<file path="src/rtl/word_tx_queue_pkg.sv">
// Shared types and constants for the paced UART word transmit queue.
package word_tx_queue_pkg;

  localparam int unsigned UART_FRAME_BITS = 10;
  // Two byte frames per word plus one bit period of margin.
  localparam int unsigned WORD_CLK_FACTOR = 2 * UART_FRAME_BITS + 1;

  typedef enum logic [1:0] {
    IDLE   = 2'd0,
    LAUNCH = 2'd1,
    HOLD   = 2'd2
  } tx_q_state_t;

endpackage

</file>
<file path="src/rtl/word_fifo.sv">
// DEPTH x 16 synchronous FIFO; pointers carry one extra bit to separate full from empty.
module word_fifo #(
  parameter int unsigned DEPTH = 8
) (
  input  logic                     clk,
  input  logic                     rst,
  input  logic [15:0]              push_data,
  input  logic                     push,
  input  logic                     pop,
  output logic [15:0]              pop_data,
  output logic                     full,
  output logic                     empty,
  output logic [$clog2(DEPTH):0]   level
);

  localparam int unsigned AW = $clog2(DEPTH);
  localparam int unsigned PW = AW + 1;

  logic [PW-1:0] wr_ptr;
  logic [PW-1:0] rd_ptr;
  logic [15:0]   mem [DEPTH];
  logic          do_push;
  logic          do_pop;

  assign level    = wr_ptr - rd_ptr;
  assign full     = (level == PW'(DEPTH));
  assign empty    = (level == '0);
  assign do_push  = push & ~full;
  assign do_pop   = pop & ~empty;
  assign pop_data = mem[rd_ptr[AW-1:0]];

  always_ff @(posedge clk or posedge rst) begin
    if (rst) begin
      wr_ptr <= '0;
      rd_ptr <= '0;
    end else begin
      if (do_push) wr_ptr <= wr_ptr + PW'(1);
      if (do_pop)  rd_ptr <= rd_ptr + PW'(1);
    end
  end

  // Storage needs no reset: the pointers define what is valid.
  always_ff @(posedge clk) begin
    if (do_push) mem[wr_ptr[AW-1:0]] <= push_data;
  end

endmodule

</file>
<file path="src/rtl/word_tx_queue.sv">
// Queues core words and launches them to the UART transceiver at a fixed word period.
// Optional overflow reporting enabled by defining WORD_TX_QUEUE_OVF_EN.
module word_tx_queue
  import word_tx_queue_pkg::*;
#(
  parameter int unsigned DEPTH        = 8,
  parameter int unsigned CLKS_PER_BIT = 434,
  parameter int unsigned WORD_CLKS    = WORD_CLK_FACTOR * CLKS_PER_BIT
) (
  input  logic                   clk,
  input  logic                   rst,
  input  logic [15:0]            wr_data,
  input  logic                   wr_valid,
  output logic                   wr_ready,
  output logic [15:0]            data_send,
  output logic                   data_send_valid,
  output logic [$clog2(DEPTH):0] level,
  output logic                   busy
`ifdef WORD_TX_QUEUE_OVF_EN
  ,
  output logic                   overflow,
  output logic [7:0]             drop_count
`endif
);

  localparam int unsigned CNT_W = $clog2(WORD_CLKS);

  tx_q_state_t      state_q, state_d;
  logic [CNT_W-1:0] cnt_q, cnt_d;
  logic [15:0]      data_send_d;
  logic             data_send_valid_d;
  logic             pop_c;
  logic             full;
  logic             empty;
  logic [15:0]      head;

  word_fifo #(.DEPTH(DEPTH)) u_fifo (
    .clk       (clk),
    .rst       (rst),
    .push_data (wr_data),
    .push      (wr_valid),
    .pop       (pop_c),
    .pop_data  (head),
    .full      (full),
    .empty     (empty),
    .level     (level)
  );

  assign wr_ready = ~full;
  assign busy     = (state_q != IDLE) || (level != '0);

  always_ff @(posedge clk or posedge rst) begin
    if (rst) begin
      state_q         <= IDLE;
      cnt_q           <= '0;
      data_send       <= 16'h0;
      data_send_valid <= 1'b0;
    end else begin
      state_q         <= state_d;
      cnt_q           <= cnt_d;
      data_send       <= data_send_d;
      data_send_valid <= data_send_valid_d;
    end
  end

  // HOLD lasts WORD_CLKS-2 cycles so IDLE pops exactly one word period after the last pulse.
  always_comb begin
    state_d           = state_q;
    cnt_d             = cnt_q;
    data_send_d       = data_send;
    data_send_valid_d = 1'b0;
    pop_c             = 1'b0;
    case (state_q)
      IDLE: begin
        if (!empty) begin
          pop_c             = 1'b1;
          data_send_d       = head;
          data_send_valid_d = 1'b1;
          state_d           = LAUNCH;
        end
      end
      LAUNCH: begin
        cnt_d   = CNT_W'(WORD_CLKS - 3);
        state_d = HOLD;
      end
      HOLD: begin
        if (cnt_q == '0) state_d = IDLE;
        else             cnt_d   = cnt_q - CNT_W'(1);
      end
      default: state_d = IDLE;
    endcase
  end

`ifdef WORD_TX_QUEUE_OVF_EN
  always_ff @(posedge clk or posedge rst) begin
    if (rst) begin
      overflow   <= 1'b0;
      drop_count <= 8'd0;
    end else if (wr_valid && full) begin
      overflow <= 1'b1;
      if (drop_count != 8'hFF) drop_count <= drop_count + 8'd1;
    end
  end
`endif

endmodule
</file>
<file path="config.mk">
export PLATFORM = ihp-sg13g2
export DESIGN_NAME = word_tx_queue
export DESIGN_NICKNAME = d
export VERILOG_FILES = /design/src/rtl/word_tx_queue_pkg.sv /design/src/rtl/word_fifo.sv /design/src/rtl/word_tx_queue.sv
export SDC_FILE = /design/constraint.sdc
export NUM_CORES = 1
export LEC_CHECK = 0
export BUFFER_PORTS_ARGS = -buffer_cell sg13g2_buf_2
export CAP_MARGIN = 20
export CORE_MARGIN = 24
export CORE_UTILIZATION = 50
export DETAILED_ROUTE_END_ITERATION = 16
export GPL_TIMING_DRIVEN = 0
export PLACE_DENSITY = 0.79
export SLEW_MARGIN = 40
export SYNTH_ARGS = -nofsm -noshare
export SYNTH_HDL_FRONTEND = slang
export SYNTH_SLANG_ARGS = --single-unit
</file>
<file path="constraint.sdc">
create_clock -name clk -period 1.6 [get_ports clk]
set_input_delay 0.24 -clock clk [delete_from_list [all_inputs] [get_ports clk]]
set_output_delay 0.24 -clock clk [all_outputs]
set_load 0.05 [all_outputs]
</file>
* After elaboration in Yosys (flattened, before gate mapping)
Memories as Yosys holds them, arrays and structs flattened. A register that Yosys moved wholly into a read port is not among the register bits. Index checks and enable logic that the tools add are counted.
Cells by class: bitwise logic cells 4, equality and inequality tests 6, muxes and demuxes 9, add/subtract/negate cells 4, reductions and logical operators 10
Operators with widths (count):
- $pmux W14 S2 | 1
- $logic_not A14 Y1 | 1
- $mux W14 | 1
- $sub A14 B1 Y14 const B | 1
- $add A4 B1 Y4 const B | 2
- $ne A2 B2 Y1 const B | 3
- $pmux W2 S3 | 1
- $reduce_and A2 Y1 | 3
- $eq A4 B4 Y1 const B | 1
- $logic_not A4 Y1 | 1
- $mux W1 | 4
- $mux W2 | 2
- $reduce_bool A2 Y1 | 2
- $reduce_bool A4 Y1 | 1
- $sub A4 B4 Y4 | 1
- $and A1 B1 Y1 | 2
- $eq A2 B1 Y1 const B | 1
- $eq A2 B2 Y1 const B | 1
- $logic_not A2 Y1 | 1
- $not A1 Y1 | 2
- $logic_or A1 B1 Y1 | 1
Word-level totals: RAM bits 128, memories kept 1, register bits after elaboration 25, output and inout bits 23, logic and storage cells 39
Memory list:
- u_fifo.mem | depth 8, bits a word 16, read ports 1, clocked after memory_dff 1, write ports 1, RTL line word_fifo.sv:21 | logic [15:0] mem [DEPTH];

* Depth between registers and ports, before layout
Gate-level depths: netlist (run 1).
word-level depth 6, depth in mapped cells 9, depth with buffers taken out 6

* Cells and area by module
A second synthesis (run 1) with hierarchy kept.
Unflattened totals: cells, all modules 562, area total of the unflattened synthesis 14487.9 um^2
By module, submodules not included:
- word_fifo | sequential area each 6662.5 um^2, cells an instance 423, area an instance 11735.5 um^2, times used 1
- word_tx_queue | sequential area each 1616.6 um^2, cells an instance 139, area an instance 2752.3 um^2, times used 1

* Worst setup path before layout (run 1)
OpenSTA, ideal clock, no wires.
path kind register to output, start point reg u_fifo.rd_ptr[1], end point out level[3], cell stages (with the launch flop) 8, data required time 1.360 ns, arrival 1.067 ns, setup slack 0.293 ns, buffers on the path 2, path through dfrbpq_1 > buf_2 > buf_2 > nand2b_1 > a21oi_1 > nor2_1 > o21ai_1 > xnor2_1
Between the ends: cells in the longest elaborated chain, start to end 1
RTL lines:
- start: declaration | RTL line word_fifo.sv:20 | logic [PW-1:0] rd_ptr;
- start signal: assignment | RTL line word_fifo.sv:38 | if (do_pop) rd_ptr <= rd_ptr + PW'(1);
- $sub A4 B4 Y4 | RTL line word_fifo.sv:25 | assign level = wr_ptr - rd_ptr;
- end: declaration | RTL line word_tx_queue.sv:17 | output logic [$clog2(DEPTH):0] level,
No other way between the ends.

* Final worst setup path (run 1)
start point reg u_fifo.wr_ptr[1], end point out level[3]
Between the ends: cells in the longest elaborated chain, start to end 1
RTL lines:
- start: declaration | RTL line word_fifo.sv:19 | logic [PW-1:0] wr_ptr;
- start signal: assignment | RTL line word_fifo.sv:37 | if (do_push) wr_ptr <= wr_ptr + PW'(1);
- $sub A4 B4 Y4 | RTL line word_fifo.sv:25
No other way between the ends.

==> results of run 1 <==
-- layer usage --
| layer | global-route usage | up-vias | wire length [µm] |
|---|---|---|---|
| Metal1 | - | 2630 | - |
| Metal2 | 0.205 | 2521 | 15700 |
| Metal3 | 0.128 | 158 | 12300 |
| Metal4 | 0.00110 | 2 | 810 |
| Metal5 | 0 | - | 12 |
-- Yosys cell counts --
cell type	count	area share
o21ai_1	32	0.020
nand2b_1	6	0.0038
xnor2_1	12	0.012
or2_1	1	0.00063
inv_1	16	0.0060
buf_4	10	0.010
nor2_1	7	0.0035
buf_1	24	0.012
a22oi_1	3	0.0022
or3_2	1	0.0010
buf_2	10	0.0063
a221oi_1	1	0.0010
nor3_1	7	0.0044
mux2_1	130	0.16
nand3b_1	1	0.00088
or4_1	4	0.0040
mux4_1	32	0.084
and4_1	1	0.0010
dfrbpq_1	169	0.57
a21oi_1	21	0.013
nor4_2	1	0.0015
nand2_1	30	0.015
nor4_1	10	0.0075
nor2b_1	21	0.013
nand2_2	3	0.0023
nand3_1	6	0.0038
mux2_2	1	0.0014
buf_8	16	0.026
or3_1	2	0.0018
xor2_1	5	0.0050
tiehi	1	0.00050
and3_1	1	0.00088
a21o_1	1	0.00088
-- area by class of cell --
class                   count  area share
clock inverters             9     0.00272
inverters                  16     0.00494
repair buffers             74      0.0515
clock buffers              49      0.0835
plain buffers              58      0.0460
multi-input cells         340       0.300
flip-flops and latches    169       0.460
tie cells                 128      0.0516
-- per-stage QoR --
step / instances / worst slack, ns / hold WS, ns
finish: 843 / -0.0243 / 0.0722
global route: 843 / -0.149 / 0.0244
CTS: 840 / -0.00473 / 0.0614
detailed placement: 773 / -0.617 / 0.275
global placement: 738 / -0.0211 / 0.273
floorplan: 713 / 0.293 / 0.266
-- logic make-up (layout without fill, tap and decap cells) --
family,Yosys count,after routing,share of synthesized area
flip-flops,169,169,0.571
multiplexers,163,163,0.248
AND/OR/NAND/NOR,102,102,0.0650
buffers and inverters,76,206,0.0604
AO/OA/AOI/OAI,58,58,0.0373
XOR/XNOR,17,17,0.0170
other,1,128,0.000501
-- worst max-delay path by stage --
stage,start,end,slack [ns],cells after the start
floorplan,u_fifo.rd_ptr[1],level[3],0.29,7
global placement,rst,data_send[3],-0.02,2
detailed placement,u_fifo.rd_ptr[0],u_fifo.mem[0][10],-0.62,11
CTS,u_fifo.wr_ptr[0],u_fifo.mem[6][10],-0.005,11
global route,u_fifo.wr_ptr[1],level[3],-0.15,7
finish,u_fifo.wr_ptr[1],level[3],-0.02,7
-- worst max-delay path, delay by kind of cell, from the launching register on --
| family | cells | cell delay [ns] |
|---|---|---|
| compound gates | 2 | 0.26 |
| buf+inv | 2 | 0.24 |
| flops | 1 | 0.20 |
| xor+xnor | 1 | 0.18 |
| simple gates | 2 | 0.13 |
-- flip-flops by register name, indices dropped and copies added, names as in the netlist --
name / flops
u_fifo.mem: 128
data_send: 16
cnt_q: 14
u_fifo.rd_ptr: 4
u_fifo.wr_ptr: 4
state_q: 2
data_send_valid: 1
-- power by group through the flow --
| stage | clock [µW] | combinational (µW) | sequential (µW) |
|---|---|---|---|
| floorplan | 0 | 4400 | 9180 |
| global placement | 0 | 5740 | 9050 |
| detailed placement | 0 | 6090 | 9170 |
| CTS | 4410 | 6510 | 9140 |
| global route | 4620 | 7190 | 9280 |
| finish | 4410 | 6760 | 9160 |
-- timing repair --
item / in CTS / in global routing
resized for setup: 58 / 21
endpoints found under the setup margin: 154 / 119
setup buffers: 10 / 5
pin swaps: 4 / 8
==> flow_metrics.tcl, run 1 <==
set metrics [dict create \
    status "complete, but fails checks" \
    violations "fanout limit, setup timing" \
    dieArea_um2 47600 \
    clk_latency_ns 0.39 \
    viasPerCell 6.30 \
    n_fill_cell 1248 \
    slew_headroom 0.807 \
    period_share 1.02 \
    arrival_ns 1.38 \
    globalplace.congestion 0.498 \
    setup_viol 1 \
    cts_root_buf "buf_8" \
    swShare 0.257 \
    htree_levels 5 \
    tap_cells 0 \
    fin_nets 855 \
    yosys_warnings 1 \
    syn_area_um2 14500 \
    vias 5311 \
    wl_per_cell_um 34.1 \
    detailed_place_hpwl_mm 19.6 \
    diodes 0 \
    grt_max_degree 17 \
    path_class "reg2out" \
    setup_slack_ns -0.0243 \
    pwr-share-clk 0.217 \
    tightest_slew_ns 0.483 \
    leakage_uw 0.803 \
    drt_iter0_markers 358 \
    endpoint_kind "output pin" \
    cp.required_ns 1.36 \
    hp-class "in2reg" \
    ios 42 \
    ys_seq_area_frac 0.571 \
    ant_nets 0 \
    cts.sinks 169 \
    synth_cells 586 \
    overflow 0 \
    critical_path.cell_chain "buf_2 -> nand2b_1 -> a21oi_2 -> nor2_2 -> o21ai_1 -> xnor2_1 -> buf_8" \
    cap_violations 0 \
    grt_pass1_wl_mm 43.2 \
    final_common_cell "dfrbpq_1" \
    drv_slew 0 \
    syn-mean-instance-area_um2 24.7 \
    io_buffers 25 \
    die_h_um 218 \
    r2r-end "u_fifo.mem[5][5]" \
    final_hold_viol_count 0 \
    fmax_ghz 0.616 \
    ir_worst_vdd_mv 9.29 \
    initial_core_util 0.513 \
    finClkSkew_ns 0.0208 \
    antenna_found_initial 0 \
    power_switching_uw 5210 \
    synth-seq-cells 169 \
    cp_slowest_cell "dfrbpq_1" \
    design_area_um2 18000 \
    multi_input_area_um2 5390 \
    ff2ff_path_depth 11 \
    power_density_nw_per_um2 1130 \
    first_pass_iters 5 \
    final_cell_mix "dfrbpq_1, mux2_1, tiehi" \
    fin_crit_ns 1.62 \
    drc 0 \
    grt_pass1_vias 5657 \
    holdBufCountCts 0 \
    critPathLaunchType "register" \
    fanout_violations 1 \
    worstHoldPathCells 3 \
    gr-usage-all-layers 0.0813 \
    fp.dieW_um 218 \
    power.total_uw 20300 \
    rows 44 \
    p_comb_frac 0.333 \
    setup_tns_ns -0.0243 \
    place_area_um2 15900 \
    area_growth_pct 24.3 \
    grt_setup_unrepaired "yes" \
    worstHoldStart "wr_valid" \
    seq_area_um2 8280 \
    intPower_uw 15100 \
    critPathMaxStageDelay_ns 0.20 \
    drt-total-wl_mm 28.8 \
    hold-path-endpoint "u_fifo.wr_ptr[1]" \
    crit-reg2reg-launch "u_fifo.wr_ptr[0]" \
    cp_max_fo 3 \
    cts_tree "done" \
    r2r_setup_slack_ns 0.06 \
    ctsLongestPathBuffers 3 \
    yosysUniqueCellTypes 33 \
    clk_pin_slew_ns 0.03 \
    drive_gt1_frac 0.185 \
    core-area_um2 28300 \
    cts_inserted_buffers 49 \
    final_util 0.637 \
    seqPwrFrac 0.451 \
]
Power figures use the tool's default switching activity.
==> run 2, diff against run 1 <==
Settings changed: CORE_UTILIZATION 50 to 45, PLACE_DENSITY 0.79 to 0.73.
Clock period 1.6 ns to 1.5 ns, I/O delays scaled along.
==> run 2 against run 1 <==
  * The flow still finishes with violations (fanout limit, setup timing)
  * Critical endpoint unchanged
  * Clock power rose by 5.4%
  * Critical path type unchanged
  * Sequential share of layout area is 0.68 points lower
  * Final cell count is 1.2% higher
  * Largest power group unchanged
  * Combinational power up 9.2%
==> flow_metrics.tcl, run 2 (synthesis results as in run 1) <==
set metrics [dict create \
    fp.dieW_um 227 \
    power_density_nw_per_um2 1190 \
    overflow 0 \
    drc 0 \
    n_fill_cell 1465 \
    dieArea_um2 51700 \
    final_hold_viol_count 0 \
    seqPwrFrac 0.448 \
    critPathLaunchType "register" \
    core-area_um2 31100 \
    endpoint_kind "output pin" \
    globalplace.congestion 0.475 \
    critical_path.cell_chain "buf_2 -> nand2b_1 -> a21oi_2 -> nor2_2 -> o21ai_1 -> xnor2_1 -> buf_8" \
    cap_violations 0 \
    viasPerCell 6.14 \
    detailed_place_hpwl_mm 19.8 \
    clk_pin_slew_ns 0.03 \
    diodes 0 \
    worstHoldPathCells 3 \
    power_switching_uw 5580 \
    io_buffers 25 \
    final_common_cell "dfrbpq_1" \
    p_comb_frac 0.339 \
    crit-reg2reg-launch "u_fifo.rd_ptr[0]" \
    setup_slack_ns -0.0561 \
    largest_reg_flops 128 \
    setup_viol 11 \
    cp_max_fo 3 \
    metal3_length_mm 12.0 \
    ios 42 \
    wl_per_cell_um 33.3 \
    vias 5234 \
    ff2ff_path_depth 10 \
    initial_core_util 0.465 \
    metal4_length_um 712 \
    drt_iter0_markers 250 \
    critPathMaxStageDelay_ns 0.19 \
    cts_root_buf "buf_8" \
    drv_slew 0 \
    intPower_uw 16200 \
    htree_levels 5 \
    final_util 0.587 \
    violations "fanout limit, setup timing" \
    fmax_ghz 0.643 \
    r2r-end "u_fifo.mem[2][11]" \
    die_h_um 227 \
    cts.sinks 169 \
    ir_worst_vdd_mv 26.7 \
    first_pass_iters 4 \
    gr-usage-all-layers 0.0722 \
    hp-class "in2reg" \
    finClkSkew_ns 0.00943 \
    cp_slowest_cell "dfrbpq_2" \
    drive_gt1_frac 0.190 \
    period_share 1.04 \
    status "complete, but fails checks" \
    cts_inserted_buffers 49 \
    rows 46 \
    r2r_setup_slack_ns -0.01 \
    cp-startpoint "u_fifo.rd_ptr[1]" \
    endpoint "level[3]" \
    whs_ns 0.0843 \
    clk_latency_ns 0.37 \
    area_growth_pct 26.2 \
    tightest_slew_ns 0.331 \
    cts_tree "done" \
    arrival_ns 1.33 \
    swShare 0.256 \
    grt_pass1_wl_mm 41.8 \
    fin_nets 865 \
    metal2_length_mm 15.7 \
    path_class "reg2out" \
    slew_headroom 0.868 \
    tap_cells 0 \
    antenna_found_initial 0 \
    grt_max_degree 17 \
    cp.required_ns 1.27 \
    grt_pass1_vias 5527 \
    leakage_uw 0.970 \
    pwr-share-clk 0.213 \
    grt_setup_unrepaired "yes" \
    fin_crit_ns 1.56 \
    ant_nets 0 \
    ctsLongestPathBuffers 3 \
    fanout_violations 1 \
    drt-total-wl_mm 28.4 \
    final_cell_mix "dfrbpq_1, mux2_1, tiehi" \
]
==> run 2: cell types whose count changed in the layout (fill, tap and decap cells not counted), sizes merged <==
| cell | previous run | this run |
|---|---|---|
| buf | 181 | 191 |
==> run 2: worst min-delay path by stage <==
| stage | from | to | slack, ns |
|---|---|---|---|
| after global routing | wr_valid | u_fifo.wr_ptr[1] | 0.07 |
| after global placement | data_send[15] | data_send[15] | 0.27 |
| after CTS | wr_valid | u_fifo.wr_ptr[1] | 0.07 |
| after floorplan | u_fifo.wr_ptr[3] | u_fifo.wr_ptr[3] | 0.27 |
| after detailed placement | data_send[15] | data_send[15] | 0.28 |
| final | wr_valid | u_fifo.wr_ptr[1] | 0.08 |
==> run 2: metrics by stage <==
stage	std cells	worst slack, ns	setup TNS [ns]	area (µm²)	total power (µW)
global placement	738	-0.0541	-1.54	15600	15800
floorplan	713	0.208	0	15400	14500
CTS	837	-0.0691	-0.106	17800	21300
detailed placement	774	-0.653	-55.06	15900	16300
global route	853	-0.147	-4.82	18300	22600
finish	853	-0.0561	-0.156	18300	21800
==> run 2: power groups by stage <==
stage | registers [µW] | logic [µW] | clock network (µW)
global route | 9890 | 7810 | 4880
global placement | 9640 | 6190 | 0
floorplan | 9800 | 4690 | 0
detailed placement | 9750 | 6540 | 0
CTS | 9730 | 6940 | 4670
finish | 9750 | 7380 | 4650
==> run 2: layout make-up <==
cell class | count | area (µm²) | area share
buffer | 56 | 836 | 0.0458
clock inverter | 9 | 49.0 | 0.00268
clock buffer | 49 | 1500 | 0.0823
tie | 128 | 929 | 0.0508
sequential | 169 | 8290 | 0.453
multi-input combinational | 340 | 5410 | 0.296
inverter | 16 | 102 | 0.00556
timing repair buffer | 86 | 1170 | 0.0638
==> run 2: repair_timing <==
action / CTS / global route
endpoints found under the hold margin: 0 / 0
hold buffers: 0 / 0
setup buffers: 8 / 17
gates resized for setup: 67 / 33
endpoints found under the setup margin: 156 / 85
pin swaps: 5 / 12
==> run 2: routing by layer <==
metal	share of wire	track usage
Metal2	0.55	0.183
Metal3	0.42	0.113
Metal4	0.025	0.000765
Metal5	0	0
==> run 2: worst max-delay path: cells and delay by family, from the launching register on <==
kind / cells / cell delay [ns]
buf+inv: 2 / 0.22
compound gates: 2 / 0.21
flops: 1 / 0.19
xor+xnor: 1 / 0.19
simple gates: 2 / 0.15
==> run 3, diff against run 2 <==
==> constraint.sdc (replaced) <==
create_clock -name clk -period 1.5 [get_ports clk]
set_input_delay 0.15 -clock clk [delete_from_list [all_inputs] [get_ports clk]]
set_output_delay 0.15 -clock clk [all_outputs]
set_load 0.05 [all_outputs]
==> run 3 against run 2 <==
  * The flow finishes with violations (fanout limit)
  * Sequential share of layout area up 0.39 points
  * Global-route usage about the same
  * Die area unchanged
  * Clock skew about the same
  * Wire length down 2.2%
  * Count of clock-buffer cells in the layout unchanged
  * Utilization down 0.51 points
  * First-iteration DRC count down 21%
  * Critical path depth unchanged
  * Critical path type unchanged
  * Critical endpoint unchanged
==> flow_metrics.tcl, run 3 (synthesis results as in run 1) <==
set metrics [dict create \
    hp-class "in2reg" \
    ios 42 \
    viasPerCell 6.09 \
    overflow 0 \
    htree_levels 5 \
    cts_inserted_buffers 49 \
    fanout_violations 1 \
    setup_viol 0 \
    stdcell_count 853 \
    place_area_um2 15900 \
    worstHoldPathCells 2 \
    cp_max_fo 3 \
    r2r_setup_slack_ns 0.02 \
    dp.cells 774 \
    status "complete, but fails checks" \
    clk_latency_ns 0.37 \
    fmax_ghz 0.667 \
    initial_core_util 0.465 \
    globalplace.congestion 0.475 \
    grt_pass1_wl_mm 41.8 \
    fin_crit_ns 1.50 \
    crit-reg2reg-launch "u_fifo.rd_ptr[1]" \
    dieArea_um2 51700 \
    cts_tree "done" \
    first_pass_iters 4 \
    io_buffers 25 \
    drv_slew 0 \
    grt_pass1_vias 5543 \
    arrival_ns 1.35 \
    ir_worst_vdd_mv 70.7 \
    metal3_length_mm 11.9 \
    fp.dieW_um 227 \
    finClkSkew_ns 0.00991 \
    r2r-end "u_fifo.mem[5][5]" \
    core-area_um2 31100 \
    die_h_um 227 \
    wl_per_cell_um 32.6 \
    ctsLongestPathBuffers 3 \
    drive_gt1_frac 0.186 \
    critPathLaunchType "register" \
    area_growth_pct 25.1 \
    ff2ff_path_depth 9 \
    ant_nets 0 \
    drt-total-wl_mm 27.8 \
    cts_root_buf "buf_8" \
    final_common_cell "dfrbpq_1" \
    largest_reg_flops 128 \
    hold-path-endpoint "u_fifo.mem[7][8]" \
    rows 46 \
    worstHoldStart "wr_data[8]" \
    antenna_found_initial 0 \
    violations "fanout limit" \
    leakage_uw 0.972 \
    grt_max_degree 17 \
    drt_iter0_markers 198 \
    power_density_nw_per_um2 1190 \
    detailed_place_hpwl_mm 19.8 \
    endpoint_kind "output pin" \
    cap_violations 0 \
    tap_cells 0 \
    diodes 0 \
    fin_nets 865 \
    cp.required_ns 1.35 \
    cts.sinks 169 \
    metal2_length_mm 15.5 \
    drc 0 \
    clk_pin_slew_ns 0.03 \
    metal4_length_um 437 \
    period_share 0.999 \
    slew_headroom 0.869 \
    path_class "reg2out" \
    final_cell_mix "dfrbpq_1, mux2_1, tiehi" \
    tightest_slew_ns 0.329 \
    n_fill_cell 1486 \
    design_area_um2 18100 \
    grt_setup_unrepaired "yes" \
    final_hold_viol_count 0 \
    power.total_uw 21600 \
    vias 5196 \
    gr-usage-all-layers 0.0720 \
    final_util 0.582 \
]
-- run 3: per-layer routing --
| metal | part of all wire | vias up | global-route usage |
|---|---|---|---|
| Metal1 | - | 2656 | - |
| Metal2 | 0.56 | 2457 | 0.181 |
| Metal3 | 0.43 | 83 | 0.113 |
| Metal4 | 0.016 | 0 | 0.000765 |
| Metal5 | 0 | - | 0 |
-- run 3: stage by stage --
stage               setup TNS, ns  hold slack, ns  worst slack, ns
CTS                             0          0.0533          0.00590
finish                          0          0.0768          0.00149
floorplan                       0           0.266            0.244
global route                -1.74          0.0489          -0.0837
detailed placement         -54.91           0.278           -0.653
global placement                0           0.273           0.0209
-- run 3: repair_timing --
action | 4_1_cts | 5_1_grt
pin swaps | 7 | 8
hold buffers | 1 | 0
resized for setup | 72 | 15
setup buffers | 8 | 15
endpoints found under the hold margin | 1 | 0
setup endpoints to repair | 156 | 121
-- run 3: where the power goes --
part | switching, µW | total [µW] | internal (µW)
clock | 1460 | 4640 | 3180
combinational | 3340 | 7260 | 3920
sequential | 723 | 9740 | 9020
total | 5520 | 21600 | 16100
-- run 3: layout make-up --
cell class	count	area [µm²]	area share
timing repair buffer	85	1070	0.0592
sequential	169	8280	0.457
tie	128	929	0.0513
buffer	57	797	0.0440
inverter	16	90.7	0.00501
multi-input combinational	340	5390	0.298
clock buffer	49	1500	0.0830
clock inverter	9	49.0	0.00270
-- run 3: critical path: stages (launching register included) --
cell	delay (ns)
dfrbpq_2	0.19
buf_2	0.08
nand2b_1	0.10
a21oi_2	0.11
nor2_1	0.05
o21ai_1	0.11
xnor2_1	0.20
buf_8	0.14
-- run 3: worst max-delay path by stage --
| stage | slack [ns] | cells past startpoint | endpoint | from |
|---|---|---|---|---|
| 2_1_floorplan | 0.24 | 9 | data_send[15] | u_fifo.rd_ptr[0] |
| 3_3_place_gp | 0.02 | 2 | data_send[14] | rst |
| 3_5_place_dp | -0.65 | 11 | u_fifo.mem[4][10] | u_fifo.rd_ptr[0] |
| 4_1_cts | 0.006 | 7 | level[3] | u_fifo.rd_ptr[1] |
| 5_1_grt | -0.08 | 7 | busy | u_fifo.rd_ptr[0] |
| 6_report | 0.001 | 7 | level[3] | u_fifo.rd_ptr[1] |
